[config.mk]
export PLATFORM = asap7
export DESIGN_NAME = mdio_apb_mc_flat
export DESIGN_NICKNAME = d
export VERILOG_FILES = /design/src/rtl/mdio_apb_mc_if.sv /design/src/rtl/mdio_apb_mc.sv /design/src/flat_wrapper.sv
export SDC_FILE = /design/constraint.sdc
export NUM_CORES = 1
export LEC_CHECK = 0
export BUFFER_PORTS_ARGS = -buffer_cell BUFx2_ASAP7_75t_R
export CORE_ASPECT_RATIO = 1.25
export CORE_MARGIN = 1
export CORE_UTILIZATION = 55
export CORNER = BC
export DETAILED_ROUTE_END_ITERATION = 7
export PLACE_DENSITY = 0.76
export SLEW_MARGIN = 20
export SYNTH_ARGS = -nofsm -noshare
export SYNTH_HDL_FRONTEND = slang
export SYNTH_SLANG_ARGS = --single-unit
export TNS_END_PERCENT = 5
[constraint.sdc]
# times in ps, capacitances in fF
create_clock -name clk -period 580 [get_ports clk]
set_input_delay 87 -clock clk [delete_from_list [all_inputs] [get_ports clk]]
set_output_delay 87 -clock clk [all_outputs]
set_load 1 [all_outputs]
[src/rtl/mdio_apb_mc_if.sv]
// APB3 access port of the MDIO management bridge.
// The CPU side is the master and mdio_apb_mc is the slave.
interface mdio_apb_mc_if;
  logic [15:0] paddr;
  logic        pwrite;
  logic        psel;
  logic        penable;
  logic [15:0] pwdata;
  logic [15:0] prdata;
  logic        pready;
  logic        pslverr;

  modport master (
    output paddr, pwrite, psel, penable, pwdata,
    input  prdata, pready, pslverr
  );

  modport slave (
    input  paddr, pwrite, psel, penable, pwdata,
    output prdata, pready, pslverr
  );
endinterface

[src/rtl/mdio_apb_mc.sv]
// APB3 slave that runs one Clause 22 or Clause 45 MDIO frame per access.
// The frame goes out on one of NBUS buses, and the result returns with a one-cycle pready pulse.
module mdio_apb_mc #(
  parameter int NBUS    = 5,
  parameter int DIV     = 1000,
  parameter int PRE_LEN = 32
) (
  input  logic            clk,
  input  logic            rst,
  mdio_apb_mc_if.slave    apb,
  output logic            mdc,
  output logic [NBUS-1:0] mdo,
  output logic [NBUS-1:0] mdt,
  input  logic [NBUS-1:0] mdi
);

  localparam int DW = $clog2(2 * DIV);

  typedef enum logic [2:0] {
    S_IDLE, S_CHECK, S_PRE, S_HDR, S_TA, S_DATA, S_DONE, S_RESP
  } state_t;

  state_t          state_q, state_d;
  logic [15:0]     addr_q, addr_d;
  logic            wr_q, wr_d;
  logic [15:0]     wdata_q, wdata_d;
  logic [31:0]     tx_q, tx_d;
  logic [15:0]     rx_q, rx_d;
  logic [DW-1:0]   div_q, div_d;
  logic [5:0]      bit_q, bit_d;
  logic            err_q, err_d;
  logic            ta_err_q, ta_err_d;
  logic            mdc_q, mdc_d;
  logic [NBUS-1:0] mdo_q, mdo_d;
  logic [NBUS-1:0] mdt_q, mdt_d;
  logic [15:0]     prdata_q, prdata_d;
  logic            pready_q, pready_d;
  logic            pslverr_q, pslverr_d;

  logic [3:0]      sel_s;
  logic            bit_end_s;
  logic            rise_s;
  logic            chk_err_s;
  logic            mdi_sel_s;
  logic [1:0]      st_s;
  logic [1:0]      op_s;
  logic            drive_s;
  logic            bit_s;

  assign sel_s     = addr_q[15:12];
  assign bit_end_s = (div_q == DW'(2 * DIV - 1));
  assign rise_s    = (div_q == DW'(DIV));
  assign chk_err_s = ({1'b0, addr_q[15:12]} >= 5'(NBUS)) ||
                     (addr_q[6] && !addr_q[0] && !wr_q);

  // State and datapath registers; reset drops any frame in flight.
  always_ff @(posedge clk or posedge rst) begin
    if (rst) begin
      state_q   <= S_IDLE;
      addr_q    <= 16'h0000;
      wr_q      <= 1'b0;
      wdata_q   <= 16'h0000;
      tx_q      <= 32'h0000_0000;
      rx_q      <= 16'h0000;
      div_q     <= '0;
      bit_q     <= 6'd0;
      err_q     <= 1'b0;
      ta_err_q  <= 1'b0;
      mdc_q     <= 1'b0;
      mdo_q     <= '0;
      mdt_q     <= '0;
      prdata_q  <= 16'h0000;
      pready_q  <= 1'b0;
      pslverr_q <= 1'b0;
    end else begin
      state_q   <= state_d;
      addr_q    <= addr_d;
      wr_q      <= wr_d;
      wdata_q   <= wdata_d;
      tx_q      <= tx_d;
      rx_q      <= rx_d;
      div_q     <= div_d;
      bit_q     <= bit_d;
      err_q     <= err_d;
      ta_err_q  <= ta_err_d;
      mdc_q     <= mdc_d;
      mdo_q     <= mdo_d;
      mdt_q     <= mdt_d;
      prdata_q  <= prdata_d;
      pready_q  <= pready_d;
      pslverr_q <= pslverr_d;
    end
  end

  // Next-state logic: sequencing of frame fields, bit timing and mdi capture.
  always_comb begin
    state_d   = state_q;
    addr_d    = addr_q;
    wr_d      = wr_q;
    wdata_d   = wdata_q;
    tx_d      = tx_q;
    rx_d      = rx_q;
    div_d     = div_q;
    bit_d     = bit_q;
    err_d     = err_q;
    ta_err_d  = ta_err_q;
    mdi_sel_s = 1'b0;
    st_s      = 2'b01;
    op_s      = 2'b00;

    for (int i = 0; i < NBUS; i++) begin
      mdi_sel_s = mdi_sel_s | (mdi[i] & (sel_s == 4'(i)));
    end

    // C45 frames use ST=00, and paddr[0] selects an address or a data opcode.
    if (addr_q[6]) begin
      st_s = 2'b00;
      op_s = !addr_q[0] ? 2'b00 : (wr_q ? 2'b01 : 2'b11);
    end else begin
      st_s = 2'b01;
      op_s = wr_q ? 2'b01 : 2'b10;
    end

    if (state_q inside {S_PRE, S_HDR, S_TA, S_DATA, S_DONE}) begin
      div_d = bit_end_s ? '0 : div_q + DW'(1);
    end else begin
      div_d = '0;
    end

    case (state_q)
      S_IDLE: begin
        if (apb.psel && apb.penable) begin
          state_d = S_CHECK;
          addr_d  = apb.paddr;
          wr_d    = apb.pwrite;
          wdata_d = apb.pwdata;
        end else begin
          state_d = S_IDLE;
        end
      end
      S_CHECK: begin
        bit_d    = 6'd0;
        rx_d     = 16'h0000;
        ta_err_d = 1'b0;
        tx_d     = {st_s, op_s, addr_q[11:7], addr_q[5:1], 2'b10,
                    wr_q ? wdata_q : 16'h0000};
        if (chk_err_s) begin
          err_d   = 1'b1;
          state_d = S_RESP;
        end else begin
          err_d   = 1'b0;
          state_d = (PRE_LEN == 0) ? S_HDR : S_PRE;
        end
      end
      S_PRE: begin
        if (bit_end_s) begin
          if (bit_q == 6'(PRE_LEN - 1)) begin
            state_d = S_HDR;
            bit_d   = 6'd0;
          end else begin
            bit_d = bit_q + 6'd1;
          end
        end else begin
          bit_d = bit_q;
        end
      end
      S_HDR: begin
        if (bit_end_s) begin
          tx_d = {tx_q[30:0], 1'b0};
          if (bit_q == 6'd13) begin
            state_d = S_TA;
            bit_d   = 6'd0;
          end else begin
            bit_d = bit_q + 6'd1;
          end
        end else begin
          bit_d = bit_q;
        end
      end
      S_TA: begin
        // A PHY that answers pulls the second TA bit low.
        if (rise_s && (bit_q == 6'd1)) begin
          ta_err_d = !wr_q && mdi_sel_s;
        end else begin
          ta_err_d = ta_err_q;
        end
        if (bit_end_s) begin
          tx_d = {tx_q[30:0], 1'b0};
          if (bit_q == 6'd1) begin
            state_d = S_DATA;
            bit_d   = 6'd0;
          end else begin
            bit_d = bit_q + 6'd1;
          end
        end else begin
          bit_d = bit_q;
        end
      end
      S_DATA: begin
        if (rise_s && !wr_q) begin
          rx_d = {rx_q[14:0], mdi_sel_s};
        end else begin
          rx_d = rx_q;
        end
        if (bit_end_s) begin
          tx_d = {tx_q[30:0], 1'b0};
          if (bit_q == 6'd15) begin
            state_d = S_DONE;
            bit_d   = 6'd0;
          end else begin
            bit_d = bit_q + 6'd1;
          end
        end else begin
          bit_d = bit_q;
        end
      end
      S_DONE: begin
        if (bit_end_s) begin
          state_d = S_RESP;
        end else begin
          state_d = S_DONE;
        end
      end
      S_RESP: begin
        state_d = S_IDLE;
      end
      default: begin
        state_d = S_IDLE;
      end
    endcase
  end

  // Output decode from next-state values so the registered pins line up with the state register.
  always_comb begin
    mdc_d     = 1'b0;
    mdo_d     = '0;
    mdt_d     = '0;
    prdata_d  = 16'h0000;
    pready_d  = 1'b0;
    pslverr_d = 1'b0;
    drive_s   = (state_d inside {S_PRE, S_HDR}) ||
                ((state_d inside {S_TA, S_DATA}) && wr_q);
    bit_s     = (state_d == S_PRE) ? 1'b1 : tx_d[31];

    if (state_d inside {S_PRE, S_HDR, S_TA, S_DATA}) begin
      mdc_d = (div_d >= DW'(DIV));
    end else begin
      mdc_d = 1'b0;
    end

    for (int i = 0; i < NBUS; i++) begin
      mdt_d[i] = drive_s && (sel_s == 4'(i));
      mdo_d[i] = drive_s && bit_s && (sel_s == 4'(i));
    end

    if (state_d == S_RESP) begin
      pready_d  = 1'b1;
      pslverr_d = err_d || ta_err_d;
      prdata_d  = (err_d || wr_q) ? 16'h0000 : rx_d;
    end else begin
      pready_d  = 1'b0;
      pslverr_d = 1'b0;
      prdata_d  = 16'h0000;
    end
  end

  assign mdc         = mdc_q;
  assign mdo         = mdo_q;
  assign mdt         = mdt_q;
  assign apb.prdata  = prdata_q;
  assign apb.pready  = pready_q;
  assign apb.pslverr = pslverr_q;

endmodule

[src/flat_wrapper.sv]
// flat-port wrapper written by rule: the top's interface ports become plain ports
module mdio_apb_mc_flat 
#(
  parameter int NBUS    = 5,
  parameter int DIV     = 1000,
  parameter int PRE_LEN = 32
)
  (clk, rst, mdc, mdo, mdt, mdi, apb_paddr, apb_pwrite, apb_psel, apb_penable, apb_pwdata, apb_prdata, apb_pready, apb_pslverr);
  mdio_apb_mc_if apb_i ();
  input  logic clk;
  input  logic rst;
  output logic mdc;
  output logic [NBUS-1:0] mdo;
  output logic [NBUS-1:0] mdt;
  input  logic [NBUS-1:0] mdi;
  input wire logic [$bits(apb_i.paddr)-1:0] apb_paddr;
  input wire logic [$bits(apb_i.pwrite)-1:0] apb_pwrite;
  input wire logic [$bits(apb_i.psel)-1:0] apb_psel;
  input wire logic [$bits(apb_i.penable)-1:0] apb_penable;
  input wire logic [$bits(apb_i.pwdata)-1:0] apb_pwdata;
  output wire logic [$bits(apb_i.prdata)-1:0] apb_prdata;
  output wire logic [$bits(apb_i.pready)-1:0] apb_pready;
  output wire logic [$bits(apb_i.pslverr)-1:0] apb_pslverr;
  assign apb_i.paddr = apb_paddr;
  assign apb_i.pwrite = apb_pwrite;
  assign apb_i.psel = apb_psel;
  assign apb_i.penable = apb_penable;
  assign apb_i.pwdata = apb_pwdata;
  assign apb_prdata = apb_i.prdata;
  assign apb_pready = apb_i.pready;
  assign apb_pslverr = apb_i.pslverr;
  mdio_apb_mc #(.NBUS(NBUS), .DIV(DIV), .PRE_LEN(PRE_LEN)) u_core (.clk(clk), .rst(rst), .apb(apb_i), .mdc(mdc), .mdo(mdo), .mdt(mdt), .mdi(mdi));
endmodule
[asap7_excerpts/config.mk]
# Excerpt of asap7/config.mk
# The design's config.mk overrides what is set with ?=.
export DONT_USE_CELLS          = *x1p*_ASAP7* *xp*_ASAP7*
export DONT_USE_CELLS          += SDF* ICG*
export MIN_ROUTING_LAYER       ?= M2
export MIN_CLK_ROUTING_LAYER   ?= M4
export MAX_ROUTING_LAYER       ?= M7
[asap7_excerpts/tech.lef]
# Excerpt of asap7/lef/asap7_tech_1x_201209.lef
LAYER M2
  TYPE ROUTING ;
  DIRECTION HORIZONTAL ;
  WIDTH 0.018 ;
  PITCH 0.045 0.036 ;
END M2
LAYER M3
  TYPE ROUTING ;
  DIRECTION VERTICAL ;
  PITCH 0.036 ;
  WIDTH 0.018 ;
END M3
LAYER M4
  TYPE ROUTING ;
  DIRECTION HORIZONTAL ;
  PITCH 0.048 ;
  WIDTH 0.024 ;
END M4
LAYER M5
  TYPE ROUTING ;
  DIRECTION VERTICAL ;
  PITCH 0.048 ;
  WIDTH 0.024 ;
END M5
LAYER M6
  TYPE ROUTING ;
  DIRECTION HORIZONTAL ;
  PITCH 0.064 ;
  WIDTH 0.032 ;
END M6
LAYER M7
  TYPE ROUTING ;
  DIRECTION VERTICAL ;
  PITCH 0.064 ;
  WIDTH 0.032 ;
  TYPE ROUTING ;
  DIRECTION VERTICAL ;
END M7
# Excerpt of asap7/lef/asap7sc7p5t_28_R_1x_220121a.lef
SITE asap7sc7p5t
  CLASS CORE ;
  SIZE 0.054 BY 0.270 ;
END asap7sc7p5t
[asap7_excerpts/setRC.tcl]
# Excerpt of asap7/setRC.tcl
# Resistance in kohm and capacitance in fF, per um of wire. Final timing uses extracted values instead.
set_layer_rc -layer M2 -resistance 4.62311E-02 -capacitance 1.84542E-01
set_layer_rc -layer M3 -resistance 3.63251E-02 -capacitance 1.53955E-01
set_layer_rc -layer M4 -resistance 2.03083E-02 -capacitance 1.89434E-01
set_layer_rc -layer M5 -resistance 1.93005E-02 -capacitance 1.71593E-01
set_layer_rc -layer M6 -resistance 1.18619E-02 -capacitance 1.76146E-01
set_layer_rc -layer M7 -resistance 1.25311E-02 -capacitance 1.47030E-01
set_wire_rc -signal -resistance 3.23151E-02 -capacitance 1.73323E-01
set_wire_rc -clock -resistance 5.13971E-02 -capacitance 1.44549E-01
[asap7_excerpts/cells.lib]
/* Excerpt of the cell library that the flow read, with its values unchanged. Cells: for some kinds
   of gate, the type with the most total area after synthesis (run 1). Some cells of the worst setup
   path after layout (run 1) are included. Some of that path's arcs have their delay table, with
   only the index points near the path's slews and loads. Where several tables fit an arc's edges,
   the slowest sets its delay; tables that set no delay on this path are left out. All files have
   the units and conditions of the first. Everything else is left out. */
/* asap7/lib/NLDM/asap7sc7p5t_AO_RVT_FF_nldm_211120.lib.gz */
library (asap7sc7p5t_AO_RVT_FF_nldm_211120) {
  delay_model : table_lookup;
  capacitive_load_unit (1,ff);
  leakage_power_unit : "1pW";
  time_unit : "1ps";
  voltage_unit : "1V";
  input_threshold_pct_fall : 50;
  input_threshold_pct_rise : 50;
  nom_temperature : 0;
  nom_voltage : 0.77;
  output_threshold_pct_fall : 50;
  output_threshold_pct_rise : 50;
  slew_lower_threshold_pct_fall : 10;
  slew_lower_threshold_pct_rise : 10;
  slew_upper_threshold_pct_fall : 90;
  slew_upper_threshold_pct_rise : 90;
  operating_conditions (PVT_0P77V_0C) {
    process : 1;
    temperature : 0;
    voltage : 0.77;
  }
  lu_table_template (delay_template_7x7_x1) {
    variable_1 : input_net_transition;
    variable_2 : total_output_net_capacitance;
  }
  cell (AO21x1_ASAP7_75t_R) {
    area : 0.08748;
    pin (Y) {
      direction : output;
      function : "(A1 * A2) + (B)";
      max_capacitance : 46.08;
      timing () {
        related_pin : "B";
        timing_sense : positive_unate;
        timing_type : combinational;
        when : "(!A1 * A2)";
        cell_fall (delay_template_7x7_x1) {
          index_1 ("40, 80, 160");
          index_2 ("23.04, 46.08");
          values ( \
            "74.688, 127.859", \
            "80.0352, 133.199", \
            "88.0961, 141.433" \
          );
        }
      }
    }
    pin (A1) {
      direction : input;
      capacitance : 0.620008;
    }
    pin (A2) {
      direction : input;
      capacitance : 0.634173;
    }
    pin (B) {
      direction : input;
      capacitance : 0.634463;
    }
  }
}
/* asap7/lib/NLDM/asap7sc7p5t_OA_RVT_FF_nldm_211120.lib.gz */
library (asap7sc7p5t_OA_RVT_FF_nldm_211120) {
  cell (OA21x2_ASAP7_75t_R) {
    area : 0.10206;
    leakage_power () {
      value : 118.393;
    }
    pin (Y) {
      direction : output;
      function : "(A1 * B) + (A2 * B)";
      max_capacitance : 92.16;
    }
    pin (A1) {
      direction : input;
      capacitance : 0.618357;
    }
    pin (A2) {
      direction : input;
      capacitance : 0.64849;
    }
    pin (B) {
      direction : input;
      capacitance : 0.636321;
    }
  }
}
/* asap7/lib/NLDM/asap7sc7p5t_SIMPLE_RVT_FF_nldm_211120.lib.gz */
library (asap7sc7p5t_SIMPLE_RVT_FF_nldm_250407) {
  lu_table_template (delay_template_7x7) {
    variable_1 : input_net_transition;
    variable_2 : total_output_net_capacitance;
  }
  cell (AND3x1_ASAP7_75t_R) {
    area : 0.08748;
    cell_leakage_power : 64.4823;
    leakage_power () {
      value : 64.4823;
    }
    pin (Y) {
      direction : output;
      function : "(A * B * C)";
      max_capacitance : 46.08;
    }
    pin (A) {
      direction : input;
      capacitance : 0.653322;
    }
    pin (B) {
      direction : input;
      capacitance : 0.612447;
    }
    pin (C) {
      direction : input;
      capacitance : 0.645417;
    }
  }
  cell (NAND2x1_ASAP7_75t_R) {
    area : 0.08748;
    cell_leakage_power : 73.0228;
    leakage_power () {
      value : 73.0228;
    }
    pin (Y) {
      direction : output;
      function : "(!A) + (!B)";
      max_capacitance : 46.08;
      timing () {
        related_pin : "B";
        timing_sense : negative_unate;
        timing_type : combinational;
        cell_rise (delay_template_7x7) {
          index_1 ("80, 160");
          index_2 ("2.88, 5.76");
          values ( \
            "30.6842, 42.7136", \
            "42.1948, 58.0262" \
          );
        }
      }
    }
    pin (A) {
      direction : input;
      capacitance : 1.07898;
    }
    pin (B) {
      direction : input;
      capacitance : 1.08055;
    }
  }
  cell (OR4x2_ASAP7_75t_R) {
    area : 0.11664;
    pin (Y) {
      direction : output;
      function : "(A) + (B) + (C) + (D)";
      max_capacitance : 92.16;
      timing () {
        related_pin : "A";
        timing_sense : positive_unate;
        timing_type : combinational;
        cell_fall (delay_template_7x7) {
          index_1 ("20, 40");
          index_2 ("5.76, 11.52, 23.04");
          values ( \
            "40.0703, 48.6542, 63.4762", \
            "45.665, 54.2559, 69.1126" \
          );
        }
      }
    }
    pin (A) {
      direction : input;
      capacitance : 0.656953;
    }
    pin (B) {
      direction : input;
      capacitance : 0.61397;
    }
    pin (C) {
      direction : input;
      capacitance : 0.611683;
    }
    pin (D) {
      direction : input;
      capacitance : 0.629715;
    }
  }
}
/* asap7/lib/NLDM/asap7sc7p5t_SEQ_RVT_FF_nldm_220123.lib */
library (asap7sc7p5t_SEQ_RVT_FF_nldm_220123) {
  lu_table_template (delay_template_7x7) {
    variable_1 : input_net_transition;
    variable_2 : total_output_net_capacitance;
  }
  cell (DFFASRHQNx1_ASAP7_75t_R) {
    area : 0.37908;
    leakage_power () {
      value : 190.671;
    }
    pin (QN) {
      direction : output;
      function : "IQN";
      max_capacitance : 46.08;
      timing () {
        related_pin : "CLK";
        timing_sense : non_unate;
        timing_type : rising_edge;
        cell_fall (delay_template_7x7) {
          index_1 ("5, 10, 20");
          index_2 ("2.88, 5.76, 11.52");
          values ( \
            "46.7566, 56.3899, 71.9257", \
            "48.2945, 57.9249, 73.4601", \
            "51.0991, 60.73, 76.2625" \
          );
        }
      }
    }
    pin (CLK) {
      direction : input;
      capacitance : 0.503152;
    }
    pin (D) {
      direction : input;
      capacitance : 0.623429;
    }
    pin (RESETN) {
      direction : input;
      capacitance : 0.802909;
    }
    pin (SETN) {
      direction : input;
      capacitance : 1.16446;
    }
    ff (IQN,IQNN) {
      clear : "!SETN";
      clocked_on : "CLK";
      next_state : "!D";
      preset : "!RESETN";
    }
  }
}
# Word level (Yosys, flattened, before mapping)
# Cells that the tools add are included.
# word_totals
n_memories	0
romBits	0
elab_cells	136
register_bits	132
mem_bits_rw	0
latch_bits	0
# op_classes
n_reduce_logical	36
shift	0
eq_ne	27
div	0
mux	43
n_lt_le_gt_ge	2
n_addsub	2
mul	0
bitwise	9
# op_table
op	n
two-way mux 16 bit	4
one-hot mux 32 bit (2 select lines)	1
two-way mux 6 bit	8
two-way mux 32 bit	1
one-hot mux 16 bit (2 select lines)	1
one-hot mux 6 bit (5 select lines)	1
two-way mux 3 bit	9
one-hot mux 3 bit (8 select lines)	1
two-way mux 11 bit	2
equality test 3 bit (second input constant)	7
logical AND 1 bit	18
equality test 3 x 2 -> 1 bit (second input constant)	4
equality test 6 x 4 -> 1 bit (second input constant)	2
adder 11 x 1 -> 11 bit (second input constant)	1
equality test 11 x 10 -> 1 bit (second input constant)	1
equality test 11 bit (second input constant)	1
>= comparator 11 x 10 -> 1 bit (second input constant)	1
two-way mux 1 bit	10
!= test 2 x 1 -> 1 bit (second input constant)	5
nonzero test 5 bit	2
equality test 4 x 2 -> 1 bit (second input constant)	2
two-way mux 2 bit	4
adder 6 x 1 -> 6 bit (second input constant)	1
equality test 6 x 1 -> 1 bit (second input constant)	1
other kinds (17)	31

# Depth between registers and ports, before layout
# Gate-level depths: netlist (run 1).
# depth
word_depth	12
mapped_depth	9
ltp_nobuf	6

# Least setup slack after synthesis (run 1)
# OpenSTA, ideal clock, no wires.
# synth_timing
kind	flip-flop to flip-flop
from	reg u_core.div_q[0]
to	reg u_core.prdata_q[10] (netlist: u_core.apb.prdata[10])
stages_incl_launch_ff	9
setup_slack_ps	308.8
period_less_slack_ps	271.2
setup_time_ps	14.8
n_path_buf	2
arrival_time_ps	256.4
path_cell_list	DFFASRHQNx1 OR4x2 OR4x2 BUFx6f AOI21x1 AOI211x1 AOI211x1 BUFx6f AND3x2
# synth_between
elab_chain_len	6
# synth_rtl
item	line	text
start: declaration	mdio_apb_mc.sv:29	logic [DW-1:0] div_q, div_d;
start signal: assignment	mdio_apb_mc.sv:82	div_q <= div_d;
parallel branches: the longest is 5 deep, another holds equality test 11 bit	-	
two-way mux 16 bit (*)	mdio_apb_mc.sv:256	if (state_d == S_RESP) begin
named net u_core.prdata_d[10]	mdio_apb_mc.sv:36	logic [15:0] prdata_q, prdata_d;
end signal: assignment	mdio_apb_mc.sv:89	prdata_q <= prdata_d;
end: declaration	mdio_apb_mc.sv:36	
# Mark *: on every way through the listed nets, which the timed path passes.
# A chain may end at the register's enable or synchronous reset.

# Worst setup path after layout (run 1)
# layout_timing
from	reg u_core.div_q[0]
to	reg u_core.tx_q[6]
# layout_between
elab_chain_len	3
# layout_rtl
item	line	text
equality test 11 bit	mdio_apb_mc.sv:51	assign bit_end_s = (div_q == DW'(2 * DIV - 1));
!= test 2 x 1 -> 1 bit (no source line)	-	
AND reduction 2 bit (no source line)	-	
end signal: assignment	mdio_apb_mc.sv:80	tx_q <= tx_d;
end: declaration	mdio_apb_mc.sv:27	logic [31:0] tx_q, tx_d;
# No other way between the ends.

# Cells and area after synthesis (run 1), for the excerpt's cell types
# synth_cells_by_type
lib_cell	n	area_um2
DFFASRHQNx1	132	50.039
OA21x2	40	4.082
NAND2x1	45	3.937
AND3x1	27	2.362
AO21x1	21	1.837
OR4x2	3	0.350
other types (31)	268	27.440
total	536	90.046

# Worst setup path after layout (run 1), arc by arc
# Extracted parasitics: loads include the wires, and delays are computed at the effective capacitance, not at the whole load.
# layout_path_start
kind	flip-flop to flip-flop
launch_clock_arrival_ps	59.8
# layout_path_arcs
lib_cell	pins	edges	wire_delay_in_ps	in_slew_ps	output_load_fF	arc_delay_ps
DFFASRHQNx1	CLK->QN	rise->fall	0.0	10.1	5.15	55.8
OR4x2	A->Y	fall->fall	0.4	39.5	6.37	45.9
OR4x2	D->Y	fall->fall	1.1	26.4	13.06	52.6
AO21x1	B->Y	fall->fall	2.6	44.6	25.94	77.3
NAND2x1	B->Y	fall->rise	6.5	143.4	4.52	48.2
BUFx3	A->Y	rise->rise	0.3	59.6	31.46	45.5
OAI21x1	A2->Y	rise->fall	9.4	77.0	0.80	12.4
# layout_capture
arrival_time_ps	418.0
required_time_ps	633.1
setup_slack_ps	215.2

==> metrics.md, run 1 <==
| Metric | Value |
|---|---|
| Outcome | `finished clean` |
| GRT Util Overall | `0.08824` |
| Pwr per Cell Area | `11600 mW/mm2` |
| Hold Vio Cnt, Final | `0` |
| Gate power share | `0.273` |
| Grt total ovfl | `0` |
| Post-Syn Area | `90.05 um2` |
| Setup bufs post-CTS | `0` |
| Die H | `16.31 um` |
| CP peak stage delay | `77 ps` |
| Hold slack final | `37.09 ps` |
| Worst path slowest cell | `AO21x1` |
| Int Power | `0.8400 mW` |
| HPWL after DPL | `1.055 mm` |
| DR vias/cell | `6.791` |
| Core ar. | `160.0 um2` |
| Fillers | `799` |
| Clk root buf | `BUFx4` |
| Unrepaired setup endpoints after global routing | `no` |
| Switching Share | `0.3246` |
| Cell mode on critical path | `OR4x2` |
| Max clock buf depth | `2` |
| Num CTS Buffers | `17` |
| H-tree depth | `4` |
| M4 WL | `128 um` |
| CP required | `633 ps` |
| Crit-path leading delay family | `simple AND/OR/NAND/NOR gates` |
| Seq pwr share | `0.411` |
| M3 routed WL | `822 um` |
| Post-CTS Hold Buffers | `0` |
| Buffers on Ports | `70` |
| Area grow syn2layout | `19.06%` |
| Sink Count | `132` |
| Largest net degree at the start of global routing | `89` |
| Share of cells above drive strength 1 | `0.3063` |
| Vias in the first global route | `5425` |
| Nets | `770` |
| Residual DRC | `0` |
| Pleak | `48.07 nW` |
| Wire length of the first global-routing pass | `2.529 mm` |
| Sequential element share of the synthesized area | `0.5557` |
| Critical path class | `flop to flop` |
| Clock share of power | `0.316` |
| Warnings from Yosys | `1` |
| DRT M2 WL | `505 um` |
| Row Count | `52` |
| Critical path, cell by cell | `OR4x2, OR4x2, AO21x1, NAND2x1, BUFx3, OAI21x1` |
| VDD IR max | `4.400 mV` |
| DRT Pass-1 Iters | `4` |
| Avg Synthesized Cell Area | `0.1680 um2` |
| CTS tree | `done` |
| GP Congestion | `0.5534` |
| Setup TNS | `0 ps` |
| Final antenna diode count | `0` |
| NetSw | `0.4038 mW` |
| Synth Register Bits | `132` |
| Commonest cells after routing, fill and taps aside | `DFFASRHQNx1 (132), TIEHIx1 (132), BUFx2 (73)` |
| Max-cap check violation count | `0` |
| Critical path endpoint category | `flop` |
| Critical Path Source Type | `flop` |
| Skew final | `3.686 ps` |
| Clk slew on worst S/H paths | `11 ps` |
| Netlist cell types | `37` |
| DRT iter0 DRCs | `207` |
| Starting Density | `0.5629` |
| Cell count after synthesis | `536` |
| Fin. max-slew vios | `0` |
| Routed Antenna Nets | `0` |
| Die ar. | `219.2 um2` |
| CP max FO | `32` |
| Post-cts resize count | `0` |
| Fmax | `2.741 GHz` |
| Slew Limit Headroom | `0.3554` |
| M2 usage | `0.1831` |
| Die W | `13.44 um` |
| Actual slew at the worst max-slew pin | `206.3 ps` |
| Arrival @ worst endpoint | `418 ps` |
| Post-route minimum period | `364.8 ps` |
| Skew-Pair Late Insertion Delay | `62 ps` |
| DR vias | `5738` |
| M4 GRT Util | `0.02775` |
| CP Buf/Inv Count | `1` |
| GR Util M3 | `0.1887` |
| Grt peak-use layer | `M3` |
| Post-DR wirelength/cell | `1.794 um` |
| I/O pin cnt | `71` |
| Total wire length | `1.516 mm` |
| Setup violations, final | `0` |
| Worst hold path type | `flop to flop` |
| Crit share post-route | `0.6290` |
cells in the mapped netlist (all sizes together):
| cell | number | share of area |
|---|---|---|
| DFFASRHQN | 132 | 0.56 |
| INV | 48 | 0.023 |
| NAND2 | 45 | 0.044 |
| OA21 | 40 | 0.045 |
| AND3 | 37 | 0.038 |
| OAI21 | 35 | 0.045 |
| BUF | 31 | 0.030 |
| OA22 | 28 | 0.045 |
| AO21 | 21 | 0.020 |
| AND2 | 16 | 0.016 |
| OAI22 | 16 | 0.026 |
| OR3 | 12 | 0.012 |
| NOR2 | 10 | 0.0097 |
| AND4 | 9 | 0.010 |
| OA211 | 8 | 0.010 |
| AOI21 | 6 | 0.0078 |
| OR2 | 6 | 0.0058 |
| OR4 | 6 | 0.0073 |
| AO32 | 5 | 0.0065 |
| AOI211 | 4 | 0.0078 |
| OR5 | 4 | 0.0052 |
| XNOR2 | 4 | 0.0071 |
| NOR3 | 3 | 0.0053 |
| AND5 | 2 | 0.0026 |
| OA31 | 2 | 0.0049 |
| XOR2 | 2 | 0.0036 |
| AO221 | 1 | 0.0016 |
| AO22 | 1 | 0.0015 |
| NAND3 | 1 | 0.0018 |
| TIEHI | 1 | 0.00049 |
area by class of cell:
| type | count | area, um2 | share of cell area |
|---|---|---|---|
| Clock buffer | 28 | 5.336 | 0.04978 |
| Clock inverter | 4 | 0.3353 | 0.003128 |
| Inverter | 48 | 2.129 | 0.01986 |
| Multi-Input combinational cell | 324 | 35.20 | 0.3283 |
| Sequential cell | 132 | 50.04 | 0.4667 |
| Tap cell | 104 | 3.033 | 0.02829 |
| Tie cell | 132 | 5.774 | 0.05386 |
| Timing Repair Buffer | 73 | 5.365 | 0.05005 |
sequential cells by signal (all words and copies together), names as in the netlist:
signal and cells:
u_core.tx_q 32, u_core.addr_q 16, u_core.apb.prdata 16, u_core.rx_q 16, u_core.wdata_q 16, u_core.div_q 11, u_core.bit_q 6, u_core.mdo 5
u_core.mdt 5, u_core.state_q 3, u_core.apb.pready 1, u_core.apb.pslverr 1, u_core.err_q 1, u_core.mdc 1, u_core.ta_err_q 1, u_core.wr_q 1
routing by layer:
layer,vias up,part of all wire
M7,-,0
M6,0,0
M5,0,0.040
M4,61,0.084
M3,335,0.54
M2,3212,0.33
M1,2130,-
worst reg2reg max path, stage delays in order, from the launching register on:
cell         delay [ps]
DFFASRHQNx1          56
OR4x2                46
OR4x2                54
AO21x1               80
NAND2x1              55
BUFx3                46
OAI21x1              22
power groups by stage:
| stage | Sequential, mW | Combinational [mW] | Clock, mW |
|---|---|---|---|
| 2_1_floorplan | 0.489 | 0.333 | 0 |
| 3_3_place_gp | 0.515 | 0.331 | 0 |
| 3_5_place_dp | 0.516 | 0.337 | 0 |
| 4_1_cts | 0.511 | 0.339 | 0.396 |
| 5_1_grt | 0.518 | 0.356 | 0.407 |
| 6_report | 0.511 | 0.340 | 0.393 |
worst paths after layout:
kind / start / to / slack (ps) / cells after the start
min reg2reg: u_core.rx_q[15] / u_core.rx_q[15] / 37 / 1
max reg2reg: u_core.div_q[0] / u_core.tx_q[6] / 215 / 6
min: u_core.rx_q[15] / u_core.rx_q[15] / 37 / 1
max in group asynchronous: rst / u_core.div_q[3] / 404 / 3
min in group asynchronous: rst / u_core.addr_q[13] / 65 / 2
max: u_core.div_q[0] / u_core.tx_q[6] / 215 / 6
metrics by stage:
| stage | power [mW] | area [um2] | instances | setup WS, ps | utilization |
|---|---|---|---|---|---|
| 2_1_floorplan | 0.8216 | 95.78 | 667 | 247.1 | - |
| 3_5_place_dp | 0.8537 | 101.5 | 813 | 223.5 | 0.6347 |
| 3_3_place_gp | 0.8461 | 101.5 | 813 | 231.4 | 0.6347 |
| 5_1_grt | 1.281 | 107.2 | 845 | 201.9 | 0.6702 |
| 6_report | 1.244 | 107.2 | 845 | 215.2 | 0.6702 |
| 4_1_cts | 1.246 | 107.2 | 845 | 219.9 | 0.6702 |
cells by family (layout without fill, tap and decap cells):
| group | count (synthesis) | after routing | share of synthesized area |
|---|---|---|---|
| AND/OR/NAND/NOR | 151 | 151 | 0.1569 |
| other | 1 | 132 | 0.0004858 |
| AO/OA/AOI/OAI | 167 | 167 | 0.2226 |
| buffers and inverters | 79 | 153 | 0.05359 |
| XOR/XNOR | 6 | 6 | 0.01069 |
| flip-flops | 132 | 132 | 0.5557 |
(Power assumes the default switching activity.)
==> run 2, diff against run 1 <==
- CORE_UTILIZATION: 55 -> 54
- PLACE_DENSITY: 0.76 -> 0.78
- clock period: 580 -> 310 ps (I/O delays scaled with it)
==> run 2 against run 1 <==
- core utilization hardly changed
- critical path depth rose by 1
- sequential power rose by 83%
- clock power is 82% higher
- register-to-register slack worse by 180 ps
- die area increased by 1.6%
- first-iteration DRC count shrank 2.9%
- sequential cell count stayed put
- clock skew is 0.13 ps higher
- wire length up 1.9%
- clock-buffer cell count decreased by 1
- via count grew 2.8%
- critical endpoint is now u_core.apb.prdata[11]
- highest routed layer unchanged
==> metrics.md, run 2 (same netlist as run 1, synthesis figures left out) <==
| Metric | Value |
|---|---|
| Clk root buf | `BUFx4` |
| Max clock buf depth | `2` |
| CTS tree | `done` |
| Pleak | `50.32 nW` |
| GR Util M3 | `0.2039` |
| Biggest register | `u_core.tx_q` |
| Critical path endpoint category | `flop` |
| Setup violations, final | `0` |
| Unrepaired setup endpoints after global routing | `no` |
| Worst hold path type | `input pin to flop` |
| DR vias | `5896` |
| Residual DRC | `0` |
| Arrival @ worst endpoint | `324 ps` |
| Total wire length | `1.545 mm` |
| Buffers on Ports | `70` |
| Fin. max-slew vios | `0` |
| Sink Count | `132` |
| Routed Antenna Nets | `0` |
| Area grow syn2layout | `22.57%` |
| Actual slew at the worst max-slew pin | `153.3 ps` |
| Die ar. | `222.7 um2` |
| Post-DR wirelength/cell | `1.742 um` |
| H-tree depth | `4` |
| DR vias/cell | `6.647` |
| Crit share post-route | `0.9002` |
| Post-route minimum period | `279.1 ps` |
| Share of cells above drive strength 1 | `0.3419` |
| Fmax | `3.583 GHz` |
| Non-filler instance count after layout | `887` |
| GRT Util Overall | `0.08956` |
| Critical Path Source Type | `flop` |
| Skew-Pair Late Insertion Delay | `61 ps` |
| I/O pin cnt | `71` |
| DRT iter0 DRCs | `201` |
| M4 WL | `117 um` |
| Worst path slowest cell | `DFFASRHQNx1` |
| Placed inst area | `102.4 um2` |
| CP peak stage delay | `57 ps` |
| Wire length of the first global-routing pass | `2.595 mm` |
| HPWL after DPL | `1.097 mm` |
| Hold slack final | `11.21 ps` |
| Nets | `810` |
| Die W | `13.55 um` |
| Cells after DPL | `821` |
| Setup ws final | `30.93 ps` |
| Final antenna diode count | `0` |
| Grt peak-use layer | `M3` |
| Total power draw | `2.324 mW` |
| Largest net degree at the start of global routing | `61` |
| Starting Density | `0.5471` |
| Post-layout util | `0.6706` |
| Setup TNS | `0 ps` |
| CP max FO | `16` |
| Worst slack, placed | `36.71 ps` |
| Post-cts resize count | `0` |
| Outcome | `finished clean` |
| Number of flip-flops in the largest register | `32` |
| Hold Vio Cnt, Final | `0` |
| CP Buf/Inv Count | `1` |
| Crit-path leading delay family | `simple AND/OR/NAND/NOR gates` |
| Core ar. | `164.6 um2` |
| Max-cap check violation count | `0` |
| Row Count | `53` |
| Grt total ovfl | `0` |
| Slew Limit Headroom | `0.5208` |
| M2 usage | `0.1760` |
| GP Congestion | `0.5550` |
| Vias in the first global route | `5791` |
| Critical path class | `flop to flop` |
| M3 routed WL | `878 um` |
| VDD IR max | `6.344 mV` |
| Clk slew on worst S/H paths | `12 ps` |
| DRT M2 WL | `504 um` |
| Critical path, cell by cell | `OR4x2, OR4x2, AOI21x1, AOI211x1, AOI211x1, BUFx3, AND3x2` |
| Skew final | `3.818 ps` |
| Die H | `16.44 um` |
| M4 GRT Util | `0.02856` |
| CP required | `355 ps` |
| Commonest cells after routing, fill and taps aside | `DFFASRHQNx1 (132), TIEHIx1 (132), BUFx2 (106)` |
| Final Instance Area | `110.4 um2` |
| Pwr per Cell Area | `21060 mW/mm2` |
| DRT Pass-1 Iters | `4` |
| Num CTS Buffers | `17` |
-- run 2: per-layer routing --
layer	part of all wire	up-vias
M5	0.029	0
M7	0	-
M2	0.33	3300
M4	0.076	57
M3	0.57	329
M1	-	2210
M6	0	0
-- run 2: worst paths after layout --
kind,start,to,slack (ps),depth (start not counted)
worst max-delay path,u_core.div_q[0],u_core.apb.prdata[11],31,7
min in group asynchronous,rst,u_core.addr_q[13],17,3
worst min-delay path,apb_pwdata[7],u_core.wdata_q[7],11,3
max in group asynchronous,rst,u_core.apb.pslverr,207,4
worst min register to register,u_core.rx_q[15],u_core.rx_q[15],37,1
worst max register to register,u_core.div_q[0],u_core.apb.prdata[11],31,7
-- run 2: what timing repair did --
action / CTS / global route
hold buffers: 33 / 1
endpoints found under the hold margin: 33 / 2
endpoints found under the setup margin: 0 / 0
setup buffers: 0 / 0
-- run 2: report_power, final --
part           switching (mW)  internal, mW  total [mW]
sequential              0.162         0.772       0.933
combinational           0.342         0.332       0.674
clock                   0.253         0.464       0.717
total                   0.756          1.57        2.32
-- run 2: cell type report --
class / instances / area [um2]
Multi-Input combinational cell: 324 / 35.20
Clock inverter: 5 / 0.3937
Fill cell: 820 / 54.22
Clock buffer: 27 / 5.147
Tap cell: 106 / 3.091
Sequential cell: 132 / 50.04
Timing Repair Buffer: 113 / 8.602
Tie cell: 132 / 5.774
Inverter: 48 / 2.129
-- run 2: worst reg2reg max path: stages (launching register included) --
cell,delay [ps]
DFFASRHQNx1,57
OR4x2,46
OR4x2,53
AOI21x1,20
AOI211x1,23
AOI211x1,14
BUFx3,25
AND3x2,27
==> run 3, diff against run 2 <==
- CORE_ASPECT_RATIO: 1.25 -> 2
- CORE_UTILIZATION: 54 -> 45
- PLACE_DENSITY: 0.78 -> 0.67
- SKIP_CTS_REPAIR_TIMING: unset -> 1
==> run 3 against run 2 <==
- design area is 1.1% higher
- critical path depth stayed put
- total power is 0.62% higher
- cell count is 4.7% higher
- core utilization is 10 points lower
- clock-buffer cell count is 3 lower
==> metrics.md, run 3 (same netlist as run 1, synthesis figures left out) <==
| Metric | Value |
|---|---|
| Total wire length | `1.668 mm` |
| DR vias/cell | `6.299` |
| Num CTS Buffers | `17` |
| Fillers | `1019` |
| Outcome | `finished clean` |
| Commonest cells after routing, fill and taps aside | `DFFASRHQNx1 (132), TIEHIx1 (132), BUFx2 (105)` |
| Final Instance Area | `111.6 um2` |
| Setup TNS | `0 ps` |
| Reg2Reg Launch Point | `u_core.div_q[0]` |
| Fin. max-slew vios | `0` |
| CP max FO | `16` |
| Placed inst area | `103.5 um2` |
| Die W | `12.00 um` |
| CP required | `364 ps` |
| GP Congestion | `0.5741` |
| Core ar. | `195.8 um2` |
| DRT Pass-1 Iters | `4` |
| R2R cell count | `7` |
| Cells after DPL | `862` |
| Vias in the first global route | `5665` |
| Share of cells above drive strength 1 | `0.3436` |
| GRT Util Overall | `0.07926` |
| Clk root buf | `BUFx4` |
| Setup violations, final | `0` |
| Clk slew on worst S/H paths | `11 ps` |
| DR vias | `5852` |
| Biggest register | `u_core.tx_q` |
| Skew final | `4.625 ps` |
| Arrival @ worst endpoint | `339 ps` |
| Routed Antenna Nets | `0` |
| Non-filler instance count after layout | `929` |
| Area grow syn2layout | `23.98%` |
| Hold Vio Cnt, Final | `0` |
| Die ar. | `264.1 um2` |
| Starting Density | `0.4598` |
| Skew-Pair Late Insertion Delay | `63 ps` |
| Buffers on Ports | `70` |
| Fmax | `3.511 GHz` |
| Sink Count | `132` |
| Grt total ovfl | `0` |
| Setup crit start | `u_core.div_q[0]` |
| Max clock buf depth | `2` |
| Critical path, cell by cell | `OR4x2, OR4x2, AO21x1, BUFx3, NAND2x1, BUFx3, OAI21x1` |
| Final antenna diode count | `0` |
| Number of flip-flops in the largest register | `32` |
| Crit share post-route | `0.9188` |
| Slew Limit Headroom | `0.4997` |
| Die H | `22.00 um` |
| HPWL after DPL | `1.225 mm` |
| Pleak | `50.47 nW` |
| Critical Path Source Type | `flop` |
| H-tree depth | `4` |
| CTS tree | `done` |
| Actual slew at the worst max-slew pin | `160.1 ps` |
| Post-DR wirelength/cell | `1.795 um` |
| I/O pin cnt | `71` |
| R2r endpoint | `u_core.tx_q[20]` |
| R2R Setup Slk | `25 ps` |
| End of the critical path | `u_core.tx_q[20]` |
| Worst hold path type | `input pin to async pin` |
| Unrepaired setup endpoints after global routing | `no` |
| DRT iter0 DRCs | `111` |
| Row Count | `73` |
| VDD IR max | `6.405 mV` |
| Critical path endpoint category | `flop` |
| Residual DRC | `0` |
| Post-route minimum period | `284.8 ps` |
| Worst path slowest cell | `DFFASRHQNx1` |
| Largest net degree at the start of global routing | `73` |
| CP peak stage delay | `57 ps` |
| Nets | `812` |
| Max-cap check violation count | `0` |
| Critical path class | `flop to flop` |
| Pwr per Cell Area | `20950 mW/mm2` |
| Wire length of the first global-routing pass | `2.730 mm` |
==> run 3: area by class of cell <==
class / count / area, um2 / share of cell area
clock inverters: 8 / 0.7144 / 0.006399
clock buffers: 24 / 4.826 / 0.04323
multi-input cells: 324 / 35.20 / 0.3153
repair buffers: 115 / 8.704 / 0.07797
tie cells: 132 / 5.774 / 0.05172
flip-flops and latches: 132 / 50.04 / 0.4482
inverters: 48 / 2.129 / 0.01907
well taps: 146 / 4.257 / 0.03814
==> run 3: worst min path at each step <==
stage | end | cells past startpoint | slack [ps] | start
3_3_place_gp | u_core.rx_q[15] | 1 | 37 | u_core.rx_q[15]
3_5_place_dp | u_core.rx_q[15] | 1 | 37 | u_core.rx_q[15]
5_1_grt | u_core.tx_q[22] | 4 | 5 | rst
6_report | u_core.addr_q[2] | 4 | 8 | rst
4_1_cts | u_core.addr_q[5] | 2 | -19 | rst
2_1_floorplan | u_core.rx_q[15] | 1 | 36 | u_core.rx_q[15]
==> run 3: critical path: cells and delay by family (launching register included) <==
family / cells / cell delay, ps
AND/OR/NAND/NOR: 3 / 113
flip-flops: 1 / 57
buffers and inverters: 2 / 55
AO/OA/AOI/OAI: 2 / 40
==> run 3: per-stage QoR <==
stage	hold WS, ps	total power, mW	setup slack [ps]	util
6_report	7.967	2.339	25.18	0.5701
5_1_grt	4.823	2.412	20.65	0.5701
4_1_cts	-19.01	2.339	29.33	0.5570
3_5_place_dp	37.29	1.615	33.70	0.5287
3_3_place_gp	36.58	1.602	38.44	0.5287
2_1_floorplan	35.54	1.537	17.64	-
==> run 3: where the power goes <==
group          total [mW]  leakage (nW)  internal, mW  switching [mW]
registers           0.941          14.5         0.772           0.169
logic               0.675          30.9         0.334           0.342
clock network       0.722          5.12         0.450           0.273
total                2.34          50.5          1.56           0.784
==> run 3: metal layers <==
layer / wire (um) / part of all wire / GRT usage / up-vias
M1: - / - / - / 2214
M2: 543 / 0.33 / 0.1477 / 3333
M3: 968 / 0.58 / 0.1805 / 266
M4: 103 / 0.062 / 0.02498 / 39
M5: 53 / 0.032 / 0.03167 / 0
M6: 0 / 0 / 0 / 0
M7: 0 / 0 / 0 / -
